File: src/rtl/dmem_arbiter.sv
// Single-port data-memory arbiter: keyboard mirror, CPU port and screen-scan
// engine share one memory slot per cycle; scanned words stream out via a FIFO.
module dmem_arbiter #(
  parameter int ADDR_W       = 15,
  parameter int SCREEN_BASE  = 16384,
  parameter int SCREEN_WORDS = 8192,
  parameter int KBD_ADDR     = 24576,
  parameter int FIFO_DEPTH   = 4,
  parameter int DATA_W       = 16
) (
  input  logic              clk,
  input  logic              rst_n,
  input  logic              cpu_req,
  input  logic              cpu_we,
  input  logic [ADDR_W-1:0] cpu_adr,
  input  logic [DATA_W-1:0] cpu_wdata,
  output logic [DATA_W-1:0] cpu_rdata,
  output logic              cpu_ack,
  input  logic [DATA_W-1:0] kb_in,
  input  logic              scan_en,
  output logic [DATA_W-1:0] pix_data,
  output logic              pix_sof,
  output logic              pix_valid,
  input  logic              pix_ready,
  output logic [ADDR_W-1:0] mem_adr,
  output logic              mem_load,
  output logic [DATA_W-1:0] mem_d_in,
  input  logic [DATA_W-1:0] mem_d_out
);

  localparam int PTR_W = $clog2(FIFO_DEPTH);
  localparam int CNT_W = PTR_W + 1;
  localparam logic [ADDR_W-1:0] SCREEN_BASE_A = ADDR_W'(SCREEN_BASE);
  localparam logic [ADDR_W-1:0] KBD_A         = ADDR_W'(KBD_ADDR);
  localparam logic [ADDR_W-1:0] LAST_IDX      = ADDR_W'(SCREEN_WORDS - 1);
  localparam logic [CNT_W-1:0]  FULL_CNT      = CNT_W'(FIFO_DEPTH);

  typedef enum logic {RR_CPU, RR_SCAN} rr_t;

  rr_t               rr;
  logic [DATA_W-1:0] kb_q;
  logic              kbd_pend;
  logic [ADDR_W-1:0] idx;
  logic [DATA_W:0]   fifo_mem [FIFO_DEPTH];
  logic [PTR_W-1:0]  rd_ptr;
  logic [PTR_W-1:0]  wr_ptr;
  logic [CNT_W-1:0]  count;

  logic req_k, req_c, req_s;
  logic gnt_k, gnt_c, gnt_s;
  logic pop;

  // Grant stage: requests, priority/round-robin and the memory bus drive
  always_comb begin
    req_k = kbd_pend;
    req_c = cpu_req & ~cpu_ack;
    req_s = scan_en & (count < FULL_CNT);
    gnt_k = rst_n & req_k;
    gnt_c = rst_n & ~req_k & req_c & (~req_s | (rr == RR_CPU));
    gnt_s = rst_n & ~req_k & req_s & (~req_c | (rr == RR_SCAN));

    mem_adr  = '0;
    mem_load = 1'b0;
    mem_d_in = '0;
    if (gnt_k) begin
      mem_adr  = KBD_A;
      mem_load = 1'b1;
      mem_d_in = kb_q;
    end else if (gnt_c) begin
      mem_adr  = cpu_adr;
      // The keyboard word belongs to the mirror; CPU writes there are dropped.
      mem_load = cpu_we & (cpu_adr != KBD_A);
      mem_d_in = cpu_wdata;
    end else if (gnt_s) begin
      mem_adr  = SCREEN_BASE_A + idx;
    end
  end

  always_comb begin
    pix_valid = (count != '0);
    pix_data  = '0;
    pix_sof   = 1'b0;
    if (pix_valid) begin
      pix_data = fifo_mem[rd_ptr][DATA_W-1:0];
      pix_sof  = fifo_mem[rd_ptr][DATA_W];
    end
    pop = pix_valid & pix_ready;
  end

  // Response stage: CPU completion, keyboard tracking, scan index and FIFO control
  always_ff @(posedge clk) begin
    if (!rst_n) begin
      cpu_ack   <= 1'b0;
      cpu_rdata <= '0;
      kb_q      <= '0;
      kbd_pend  <= 1'b0;
      rr        <= RR_CPU;
      idx       <= '0;
      rd_ptr    <= '0;
      wr_ptr    <= '0;
      count     <= '0;
    end else begin
      cpu_ack <= gnt_c;
      if (gnt_c)
        cpu_rdata <= mem_d_out;

      // A fresh key code always re-arms the write so only the newest value lands.
      if (kb_in != kb_q) begin
        kb_q     <= kb_in;
        kbd_pend <= 1'b1;
      end else if (gnt_k) begin
        kbd_pend <= 1'b0;
      end

      if (gnt_c)
        rr <= RR_SCAN;
      else if (gnt_s)
        rr <= RR_CPU;

      if (!scan_en) begin
        idx    <= '0;
        rd_ptr <= '0;
        wr_ptr <= '0;
        count  <= '0;
      end else begin
        if (gnt_s) begin
          idx    <= (idx == LAST_IDX) ? '0 : idx + ADDR_W'(1);
          wr_ptr <= wr_ptr + PTR_W'(1);
        end
        if (pop)
          rd_ptr <= rd_ptr + PTR_W'(1);
        case ({gnt_s, pop})
          2'b10:   count <= count + CNT_W'(1);
          2'b01:   count <= count - CNT_W'(1);
          default: count <= count;
        endcase
      end
    end
  end

  // FIFO storage is pure data; validity is carried by count alone.
  always_ff @(posedge clk) begin
    if (gnt_s)
      fifo_mem[wr_ptr] <= {(idx == '0), mem_d_out};
  end

endmodule

File: config.mk
export PLATFORM = ihp-sg13g2
export DESIGN_NAME = dmem_arbiter
export DESIGN_NICKNAME = d
export VERILOG_FILES = /design/src/rtl/dmem_arbiter.sv
export SDC_FILE = /design/constraint.sdc
export NUM_CORES = 1
export LEC_CHECK = 0
export ABC_AREA = 1
export BUFFER_PORTS_ARGS = -buffer_cell sg13g2_buf_4
export CORE_UTILIZATION = 60
export DETAILED_ROUTE_END_ITERATION = 16
export PLACE_DENSITY = 0.87
export SLEW_MARGIN = 20
export SYNTH_ARGS = -nofsm -noshare
export SYNTH_HDL_FRONTEND = slang
export SYNTH_SLANG_ARGS = --single-unit
File: constraint.sdc
create_clock -name clk -period 2.34 [get_ports clk]
set_input_delay 0.468 -clock clk [delete_from_list [all_inputs] [get_ports clk]]
set_output_delay 0.468 -clock clk [all_outputs]
set_load 0.02 [all_outputs]
==> run metrics, run 1 <==
final cycle utilization of the critical path 0.888; number of pins exceeding their max-slew limit in the final report 0; switching pwr 0.00109 W; Yosys warning total 1; antenna violations before repair 0; Total Nets Final 1166; vertical extent of the die 174 um; final hold violation count 0; final setup violation count 0; proportion of synthesized chip area in sequential cells 0.537; proportion of power drawn by the clock network 0.444; Combinational Power Share 0.069; CTS Root Buffer Type buf_8; most frequent cells in the layout buf_4 (137), dfrbpq_1 (127), tiehi (127), inv_1 (103), nand2_1 (99); router iterations before antenna repair 4; required arrival time at the worst endpoint 1.87 ns; Final Power 0.00637 W; first-iteration detailed-routing DRC count 363; global-route congestion overflow total 0; Layout area overhead 38.5%; average footprint of a synthesized cell 15.1 um^2; relative slew slack 0.821; sum of negative setup slack 0 ns; peak supply drop 0.00726 V; Synth Flop Type dfrbpq_1; antenna-violating nets left 0; area share of xor/xnor cells in the synthesized design 0.0163; clock latency on the worst-skew pair 0.37 ns; dominant combinational cell family by area after synthesis simple AND/OR/NAND/NOR gates; area of the die 30300 um^2; total standard cell area after synthesis 11600 um^2; wire length per cell 23.5 um; clock tree from TritonCTS done; total detailed-routing wirelength 25800 um; Port Buffer Count 135; outcome complete, but fails checks; class of the tightest hold or removal check in2reg; die width 174 um; Simple-Gate Fraction of Synth Area 0.211; post-detail-place hpwl 18400 um; Fin Clk Skew 0.0152 ns; PD cells 397 nW/um^2; clock transition at the register clock pins on the worst setup and hold paths after CTS 0.02 ns; combined global-route utilization of all metal layers 0.116; buffers from clock root to sink, at most 3; number of maximum-capacitance violations 0; routability cong. 0.576; critical path peak fanout 7; number of rows created at floorplan 36; Core Region 18900 um^2; max-fanout violation count 1; number of buffers inserted during clock tree synthesis 49; I/O pins 136; setup repair after global routing missed its margin no; ratio of cells with drive above 1 in the final layout 0.197; sequential cell fraction of total power 0.486; maximum clock frequency 481 MHz; starting density of the core 0.614; multiplexer area fraction after synthesis 0.00313; leading cell type in the layout, fill and taps excluded buf_4; gate count after technology mapping 767; Data arrival, critical path 1.61 ns; post-layout minimum cycle time 2.08 ns; hold_buf cts 0; Seq. cell area 6220 um^2; via total after detailed routing 6060; buffers inserted during post-CTS setup optimization 0; static power due to leakage 320 nW; CTS H-tree lvls 5; Critical Path End Type output port; Startpoint Class flip-flop; area occupied by multi-input gates 4400 um^2; Worst Tran Pin Value 0.448 ns; Resized cells post-CTS 0; number of global-route vias before repair 5983; sinks on the clock net 127; Remaining DRCs 0; Fill cells 661; Int Pwr 0.00528 W; violations in the final reports max-fanout violations; critical path start-end classification reg2out; fraction of power spent switching nets 0.171; Yosys reg bits 127; wire length of the first global-routing pass 40500 um; number of antenna repair diodes 0; post-detailed-route via-to-cell ratio 5.53; library cells used by synthesis 30; maximum number of pins on one net before global-route repair 17; tap cells 0; share of the synthesized area in compound gates (AO/OA/AOI/OAI) 0.149
==> kinds of logic (layout without fill, tap and decap cells) <==
logic type,count (synthesis),count (layout)
other cells,1,127
flops,127,127
xor+xnor,13,13
mux,2,2
simple gates,298,298
buf+inv,145,348
compound gates,181,181
==> power by group through the flow <==
stage | Sequential, W | Clock, W | Combinational, W
6_report | 0.00310 | 0.00283 | 0.000441
5_1_grt | 0.00310 | 0.00295 | 0.000484
4_1_cts | 0.00310 | 0.00284 | 0.000435
3_5_place_dp | 0.00311 | 0 | 0.000417
3_3_place_gp | 0.00311 | 0 | 0.000403
2_1_floorplan | 0.00310 | 0 | 0.000238
==> state kept, by name (all words and copies together), names as in the netlist, named ones only <==
| name | cells |
|---|---|
| wr_ptr | 2 |
| cpu_rdata | 16 |
| kbd_pend | 1 |
| count | 3 |
| cpu_ack | 1 |
| rr | 1 |
| kb_q | 16 |
| rd_ptr | 2 |
| fifo_mem | 68 |
| idx | 15 |
==> per-layer routing <==
| layer | global-route usage | vias up | part of all wire | wire [um] |
|---|---|---|---|---|
| Metal1 | - | 3117 | - | - |
| Metal2 | 0.315 | 2729 | 0.54 | 14000 |
| Metal3 | 0.165 | 214 | 0.41 | 10500 |
| Metal4 | 0.00284 | 0 | 0.051 | 1300 |
| Metal5 | 0 | - | 0 | 0 |
==> final timing paths <==
check	to	cells past startpoint	slack, ns	start
setup / recovery	mem_adr[5]	8	0.26	kbd_pend$_SDFFE_PN0P_
hold / removal	kb_q[2]$_SDFFE_PN0P_	3	0.26	kb_in[2]
setup reg to reg	cpu_rdata[2]$_SDFFE_PN0P_	8	0.79	kbd_pend$_SDFFE_PN0P_
hold reg to reg	fifo_mem[2][10]$_DFFE_PP_	2	0.30	fifo_mem[2][10]$_DFFE_PP_
==> layout make-up <==
type                    count  area share
repair buffers            195       0.152
tie cells                 127      0.0574
clock inverters             1    0.000339
flip-flops and latches    127       0.387
clock buffers              49      0.0937
multi-input cells         494       0.274
inverters                 103      0.0350
==> stage by stage <==
step / setup slack, ns / util / cells / area, um^2 / hold slack, ns
final: 0.263 / 0.851 / 1096 / 16100 / 0.256
after global routing: 0.119 / 0.851 / 1096 / 16100 / 0.237
after CTS: 0.249 / 0.851 / 1096 / 16100 / 0.247
after detailed placement: 0.298 / 0.771 / 1046 / 14600 / 0.292
after global placement: 0.371 / 0.771 / 1046 / 14600 / 0.289
after floorplan: 0.643 / - / 893 / 12500 / 0.279
==> critical path, stage by stage (launching register included) <==
cell and delay, ns:
dfrbpq_1 0.17, nand2b_2 0.11, nor3_1 0.10, nand2_1 0.21, inv_1 0.16, buf_1 0.19
nand2_1 0.11, o21ai_1 0.06, buf_4 0.13
==> Yosys cell counts (8+ instances only) <==
cell | instances | area [um^2]
a21oi_2 | 14 | 203
dfrbpq_1 | 127 | 6220
nor4_1 | 8 | 87.1
nand3_1 | 37 | 336
nand2_1 | 99 | 719
nand2b_1 | 34 | 308
xor2_1 | 10 | 145
a21oi_1 | 78 | 708
buf_1 | 26 | 189
o21ai_1 | 87 | 789
inv_1 | 102 | 555
buf_2 | 11 | 99.8
nor3_1 | 23 | 209
nor2_1 | 74 | 537
Note: power is estimated with default switching activity, not from simulation.
==> run 2: changes to the inputs <==
--- a/config.mk
+++ b/config.mk
@@ -5,12 +5,10 @@
 export SDC_FILE = /design/constraint.sdc
 export NUM_CORES = 1
 export LEC_CHECK = 0
-export ABC_AREA = 1
 export BUFFER_PORTS_ARGS = -buffer_cell sg13g2_buf_4
 export CORE_UTILIZATION = 60
 export DETAILED_ROUTE_END_ITERATION = 16
 export PLACE_DENSITY = 0.87
-export SLEW_MARGIN = 20
 export SYNTH_ARGS = -nofsm -noshare
 export SYNTH_HDL_FRONTEND = slang
 export SYNTH_SLANG_ARGS = --single-unit
==> run metrics, run 2 <==
ranking of synthesized cells by instance count dfrbpq_1 (127), inv_1 (56), mux2_1 (51); ratio of cells with drive above 1 in the final layout 0.225 (+0.0275); required arrival time at the worst endpoint 1.87 ns (about the same); clock transition at the register clock pins on the worst setup and hold paths after CTS 0.04 ns (+0.02 ns); area occupied by multi-input gates 4320 um^2 (-1.9%); Remaining DRCs 0 (unchanged); vertical extent of the die 172 um (-0.99%); Fin Clk Skew 0.00569 ns (-0.00953 ns); CTS Root Buffer Type buf_4; clock latency on the worst-skew pair 0.42 ns (+0.05 ns); combined global-route utilization of all metal layers 0.108 (-0.00787); critical path start-end classification reg2out; die width 172 um (-0.99%); I/O pins 136 (unchanged); tap cells 0 (unchanged); critical path peak fanout 8 (+1); average footprint of a synthesized cell 19.9 um^2 (+32%); first-iteration detailed-routing DRC count 385 (+6.1%); antenna-violating nets left 0 (unchanged); Critical Path End Type output port; library cells used by synthesis 32 (+6.7%); post-detailed-route via-to-cell ratio 5.76 (+4.1%); Synth Flop Type dfrbpq_1; Total Nets Final 947 (-19%); logic depth of the worst register-to-register path 5 (-3); max-fanout violation count 1 (unchanged); static power due to leakage 315 nW (-1.5%); number of rows created at floorplan 35 (-2.8%); Core Region 18100 um^2 (-4.1%); number of antenna repair diodes 0 (unchanged); biggest regs fifo_mem x68, cpu_rdata x16, kb_q x16; final cycle utilization of the critical path 0.924 (+0.0363); via total after detailed routing 5050 (-17%); Port Buffer Count 135 (unchanged); Worst Tran Pin Value 0.567 ns (+0.120 ns); hold-critical path depth 2 (-1); leading cell type in the layout, fill and taps excluded buf_4; CTS H-tree lvls 5 (unchanged); outcome complete, but fails checks; count leader, synth dfrbpq_1; starting density of the core 0.625 (+0.0106); Slowest Stage Delay on Critical Path 0.27 ns (+0.06 ns); post-detail-place hpwl 17900 um (-2.9%); area of the die 29700 um^2 (-2.0%); wire length of the first global-routing pass 36500 um (-9.9%); number of flip-flops under the largest register name 68 (unchanged); Fill cells 661 (unchanged); Layout area overhead 31.8%; startpoint of the most critical setup path count[2]$_SDFFE_PN0P_; ordered list of cells on the worst path nand3b_1 > nand4_1 > inv_2 > buf_1 > buf_2 > a22oi_1 > inv_1 > buf_4; global-route congestion overflow total 0 (unchanged); most area-hungry cell type in the Yosys netlist dfrbpq_1; Yosys reg bits 127 (unchanged); proportion of synthesized chip area in sequential cells 0.550 (+0.0137); hold_buf cts 0 (unchanged); number of pins exceeding their max-slew limit in the final report 0 (unchanged); post-layout minimum cycle time 2.16 ns (+0.0850 ns); Resized cells post-CTS 0 (unchanged); number of buffers inserted during clock tree synthesis 49 (unchanged); antenna violations before repair 0 (unchanged); router iterations before antenna repair 4 (unchanged); gate count after technology mapping 568 (-26%); buffers from clock root to sink, at most 3 (unchanged); PD cells 347 nW/um^2 (-12%); buffers inserted during post-CTS setup optimization 0 (unchanged); worst hold path startpoint kb_in[13]; wire length per cell 26.5 um (+12%); maximum number of pins on one net before global-route repair 17 (unchanged); Data arrival, critical path 1.69 ns (+0.08 ns); maximum clock frequency 463 MHz (-3.9%); Critical Path Slowest Stage Cell dfrbpq_1; routability cong. 0.512 (-11%); sinks on the clock net 127 (unchanged); number of global-route vias before repair 5270 (-12%); Yosys warning total 1 (unchanged); Seq. cell area 6220 um^2 (unchanged); peak supply drop 0.00266 V (-63%); reg2reg start count[2]$_SDFFE_PN0P_; relative slew slack 0.774 (-0.0477); sum of negative setup slack 0 ns (unchanged); number of maximum-capacitance violations 0 (unchanged); final hold violation count 0 (unchanged); Startpoint Class flip-flop; total detailed-routing wirelength 23200 um (-10%); violations in the final reports max-fanout violations; total standard cell area after synthesis 11300 um^2 (-2.5%); final setup violation count 0 (unchanged); setup repair after global routing missed its margin no; clock tree from TritonCTS done; leading cell types by total area after synthesis dfrbpq_1 (55%), mux2_1 (8.2%), mux4_1 (5.7%), o21ai_1 (3.5%), and2_1 (3.3%); fraction of synthesized cell area taken by the top area cell type 0.550 (+0.0137); class of the tightest hold or removal check in2reg; most frequent cells in the layout buf_4 (168), dfrbpq_1 (127), tiehi (127), inv_1 (56), mux2_1 (51); most flop-heavy register fifo_mem; final cell utilization of the core 0.823 (-0.0276)
-- run 2: layout make-up --
class                      instances  share of cell area
timing repair buffer             177               0.152
inverter                          56              0.0206
clock buffer                      49              0.0575
tie                              127              0.0619
clock inverter                     1            0.000365
multi-input combinational        340               0.290
sequential                       127               0.418
-- run 2: cell families (layout without fill, tap and decap cells) --
kind of cell | Yosys count | count (layout) | share of synthesized area
AND/OR/NAND/NOR | 159 | 159 | 0.133
flip-flops | 127 | 127 | 0.550
buffers and inverters | 100 | 283 | 0.0676
AO/OA/AOI/OAI | 84 | 84 | 0.0724
multiplexers | 68 | 68 | 0.139
XOR/XNOR | 29 | 29 | 0.0372
other | 1 | 127 | 0.000642
-- run 2: worst paths after layout --
path / end / slack, ns
max: mem_d_in[1] / 0.18
min: kb_q[13]$_SDFFE_PN0P_ / 0.20
max reg2reg: fifo_mem[3][7]$_DFFE_PP_ / 0.70
min reg2reg: fifo_mem[3][6]$_DFFE_PP_ / 0.29
-- run 2: through the flow --
stage	worst slack, ns	std cells	instance area (um^2)	hold slack (ns)	power (W)
global placement	0.372	827	14000	0.272	0.00354
detailed placement	0.279	827	14000	0.278	0.00356
global route	0.0109	877	14900	0.173	0.00533
CTS	0.164	877	14900	0.186	0.00518
floorplan	0.672	694	12200	0.262	0.00338
finish	0.178	877	14900	0.200	0.00518
-- run 2: routing by layer --
layer / track usage / wire [um] / up-vias
Metal1: - / - / 2579
Metal2: 0.298 / 13400 / 2315
Metal3: 0.146 / 8640 / 156
Metal4: 0.00460 / 1150 / 0
Metal5: 0 / 0 / -
-- run 2: worst max-delay path: cells and delay by family (launching register included) --
kind | cells | cell delay, ns
buffers and inverters | 5 | 0.62
AND/OR/NAND/NOR | 2 | 0.29
flip-flops | 1 | 0.27
AO/OA/AOI/OAI | 1 | 0.10
-- run 2: power breakdown --
group,switching [W],internal [W]
registers,0.0000480,0.00309
clock network,0.000625,0.00101
logic,0.000174,0.000228
total,0.000847,0.00433
==> run 3: changes to the inputs <==
--- a/config.mk
+++ b/config.mk
@@ -7,6 +7,7 @@
 export LEC_CHECK = 0
 export BUFFER_PORTS_ARGS = -buffer_cell sg13g2_buf_4
 export CORE_UTILIZATION = 60
+export CTS_BUF_LIST = sg13g2_buf_2
 export DETAILED_ROUTE_END_ITERATION = 16
 export PLACE_DENSITY = 0.87
 export SYNTH_ARGS = -nofsm -noshare
==> run metrics, run 3 (synthesis results as in run 2) <==
sequential cell fraction of total power 0.696 (+0.090); antenna violations before repair 0 (unchanged); Critical Path End Type output port; number of standard cells in the final layout excluding fillers 877 (unchanged); most frequent cells in the layout buf_4 (135), dfrbpq_1 (127), tiehi (127), inv_1 (56), buf_2 (53); post-detailed-route via-to-cell ratio 5.58 (-3.0%); die width 172 um (unchanged); switching pwr 0.000770 W (-9.0%); Final Power 0.00448 W (-13%); sinks on the clock net 127 (unchanged); leading cell type in the layout, fill and taps excluded buf_4; biggest regs fifo_mem x68, cpu_rdata x16, kb_q x16; critical path peak fanout 8 (unchanged); clock transition at the register clock pins on the worst setup and hold paths after CTS 0.05 ns (about the same); first-iteration detailed-routing DRC count 316 (-18%); vertical extent of the die 172 um (unchanged); critical path start-end classification reg2out; Startpoint Class flip-flop; PD cells 310 nW/um^2 (-11%); number of buffers inserted during clock tree synthesis 49 (unchanged); Remaining DRCs 0 (unchanged); standard cell area after detailed placement 14000 um^2 (unchanged); ratio of cells with drive above 1 in the final layout 0.225 (unchanged); buffers inserted during post-CTS setup optimization 0 (unchanged); wire length per cell 25.9 um (-2.1%); Int Pwr 0.00371 W (-14%); global-route congestion overflow total 0 (unchanged); max-fanout violation count 1 (unchanged); Port Buffer Count 135 (unchanged); Data arrival, critical path 1.68 ns (about the same); Post-Layout Inst Area 14500 um^2 (-2.8%); maximum clock frequency 466 MHz (+0.84%); class of the tightest hold or removal check in2reg; Core Region 18100 um^2 (unchanged); buffers from clock root to sink, at most 3 (unchanged); most flop-heavy register fifo_mem; Layout area overhead 28.1%; required arrival time at the worst endpoint 1.87 ns (about the same); worst reg-to-reg setup slack 0.73 ns (+0.03 ns); fraction of power spent switching nets 0.172 (+0.00815); peak supply drop 0.00356 V (+34%); total detailed-routing wirelength 22700 um (-2.1%); proportion of power drawn by the clock network 0.214 (-0.103); number of maximum-capacitance violations 0 (unchanged); wire length of the first global-routing pass 35700 um (-2.0%); number of rows created at floorplan 35 (unchanged); Resized cells post-CTS 0 (unchanged); number of flip-flops under the largest register name 68 (unchanged); via total after detailed routing 4896 (-3.0%); post-layout minimum cycle time 2.14 ns (-0.0181 ns); area of the die 29700 um^2 (unchanged); static power due to leakage 324 nW (+2.8%); number of global-route vias before repair 5176 (-1.8%); number of antenna repair diodes 0 (unchanged); logic depth of the worst register-to-register path 5 (unchanged); hold_buf cts 0 (unchanged); Placed Instances 827 (unchanged); clock latency on the worst-skew pair 0.40 ns (-0.02 ns); I/O pins 136 (unchanged); Total Nets Final 947 (unchanged); final setup violation count 0 (unchanged); CTS H-tree lvls 5 (unchanged); final hold violation count 0 (unchanged); combined global-route utilization of all metal layers 0.105 (-0.00257); router iterations before antenna repair 4 (unchanged); antenna-violating nets left 0 (unchanged); Worst Tran Pin Value 0.549 ns (-0.0183 ns); final cell utilization of the core 0.801 (-0.0228); Fin Clk Skew 0.0159 ns (+0.0102 ns); hold worst-path end kb_q[3]$_SDFFE_PN0P_; hold-critical path depth 2 (unchanged); maximum number of pins on one net before global-route repair 17 (unchanged); CTS Root Buffer Type buf_2; reg2reg start count[2]$_SDFFE_PN0P_; starting density of the core 0.625 (unchanged); relative slew slack 0.781 (+0.00730); post-detail-place hpwl 17900 um (unchanged); number of pins exceeding their max-slew limit in the final report 0 (unchanged); violations in the final reports max-fanout violations; r2r endpoint fifo_mem[3][15]$_DFFE_PP_; routability cong. 0.512 (unchanged); clock tree from TritonCTS done; outcome complete, but fails checks; worst hold path startpoint kb_in[3]; tap cells 0 (unchanged); final cycle utilization of the critical path 0.916 (-0.00772); Combinational Power Share 0.089 (+0.011)
## run 3: changes by cell type in the layout (fill, tap and decap cells not counted)
cell   previous run  this run
buf_4           168       135
buf_2             4        53
buf_8            16         0
## run 3: power groups by stage
stage	combinational [W]	sequential, W	clock (W)
after floorplan	0.000228	0.00315	0
after global placement	0.000383	0.00316	0
after detailed placement	0.000395	0.00317	0
after CTS	0.000397	0.00312	0.000955
after global routing	0.000436	0.00313	0.00106
final	0.000401	0.00312	0.000961
## run 3: area by class of cell
class	count	area, um^2
sequential	127	6220
multi-input combinational	340	4320
fill	715	3610
timing repair buffer	177	2270
tie	127	922
clock buffer	49	445
inverter	56	307
clock inverter	1	5.44
## run 3: worst max-delay path by stage
stage                          start     endpoint  slack, ns  depth (start not counted)
3_5_place_dp                 cpu_req  mem_d_in[1]       0.28                          9
6_report       count[2]$_SDFFE_PN0P_  mem_d_in[1]       0.20                          8
4_1_cts        count[2]$_SDFFE_PN0P_  mem_d_in[1]       0.18                          8
2_1_floorplan                cpu_req  mem_adr[10]       0.67                          7
3_3_place_gp                 cpu_req  mem_d_in[2]       0.37                          9
5_1_grt        count[2]$_SDFFE_PN0P_  mem_d_in[1]     -0.005                          8
## run 3: worst max-delay path, cell delays in order, from the launching register on
cell	delay, ns
dfrbpq_1	0.27
nand3b_1	0.11
nand4_1	0.16
inv_2	0.12
buf_1	0.18
buf_2	0.17
a22oi_1	0.10
inv_1	0.05
buf_4	0.10
## run 3: layer usage
metal	track usage	routed length, um
Metal4	0.00276	902
Metal5	0	16
Metal2	0.292	13300
Metal3	0.144	8520
## run 3: stage by stage
step / worst slack, ns / hold WS (ns) / setup TNS, ns
floorplan: 0.672 / 0.262 / 0
global placement: 0.372 / 0.272 / 0
detailed placement: 0.279 / 0.278 / 0
CTS: 0.177 / 0.206 / 0
global route: -0.00548 / 0.164 / -0.00548
finish: 0.196 / 0.215 / 0
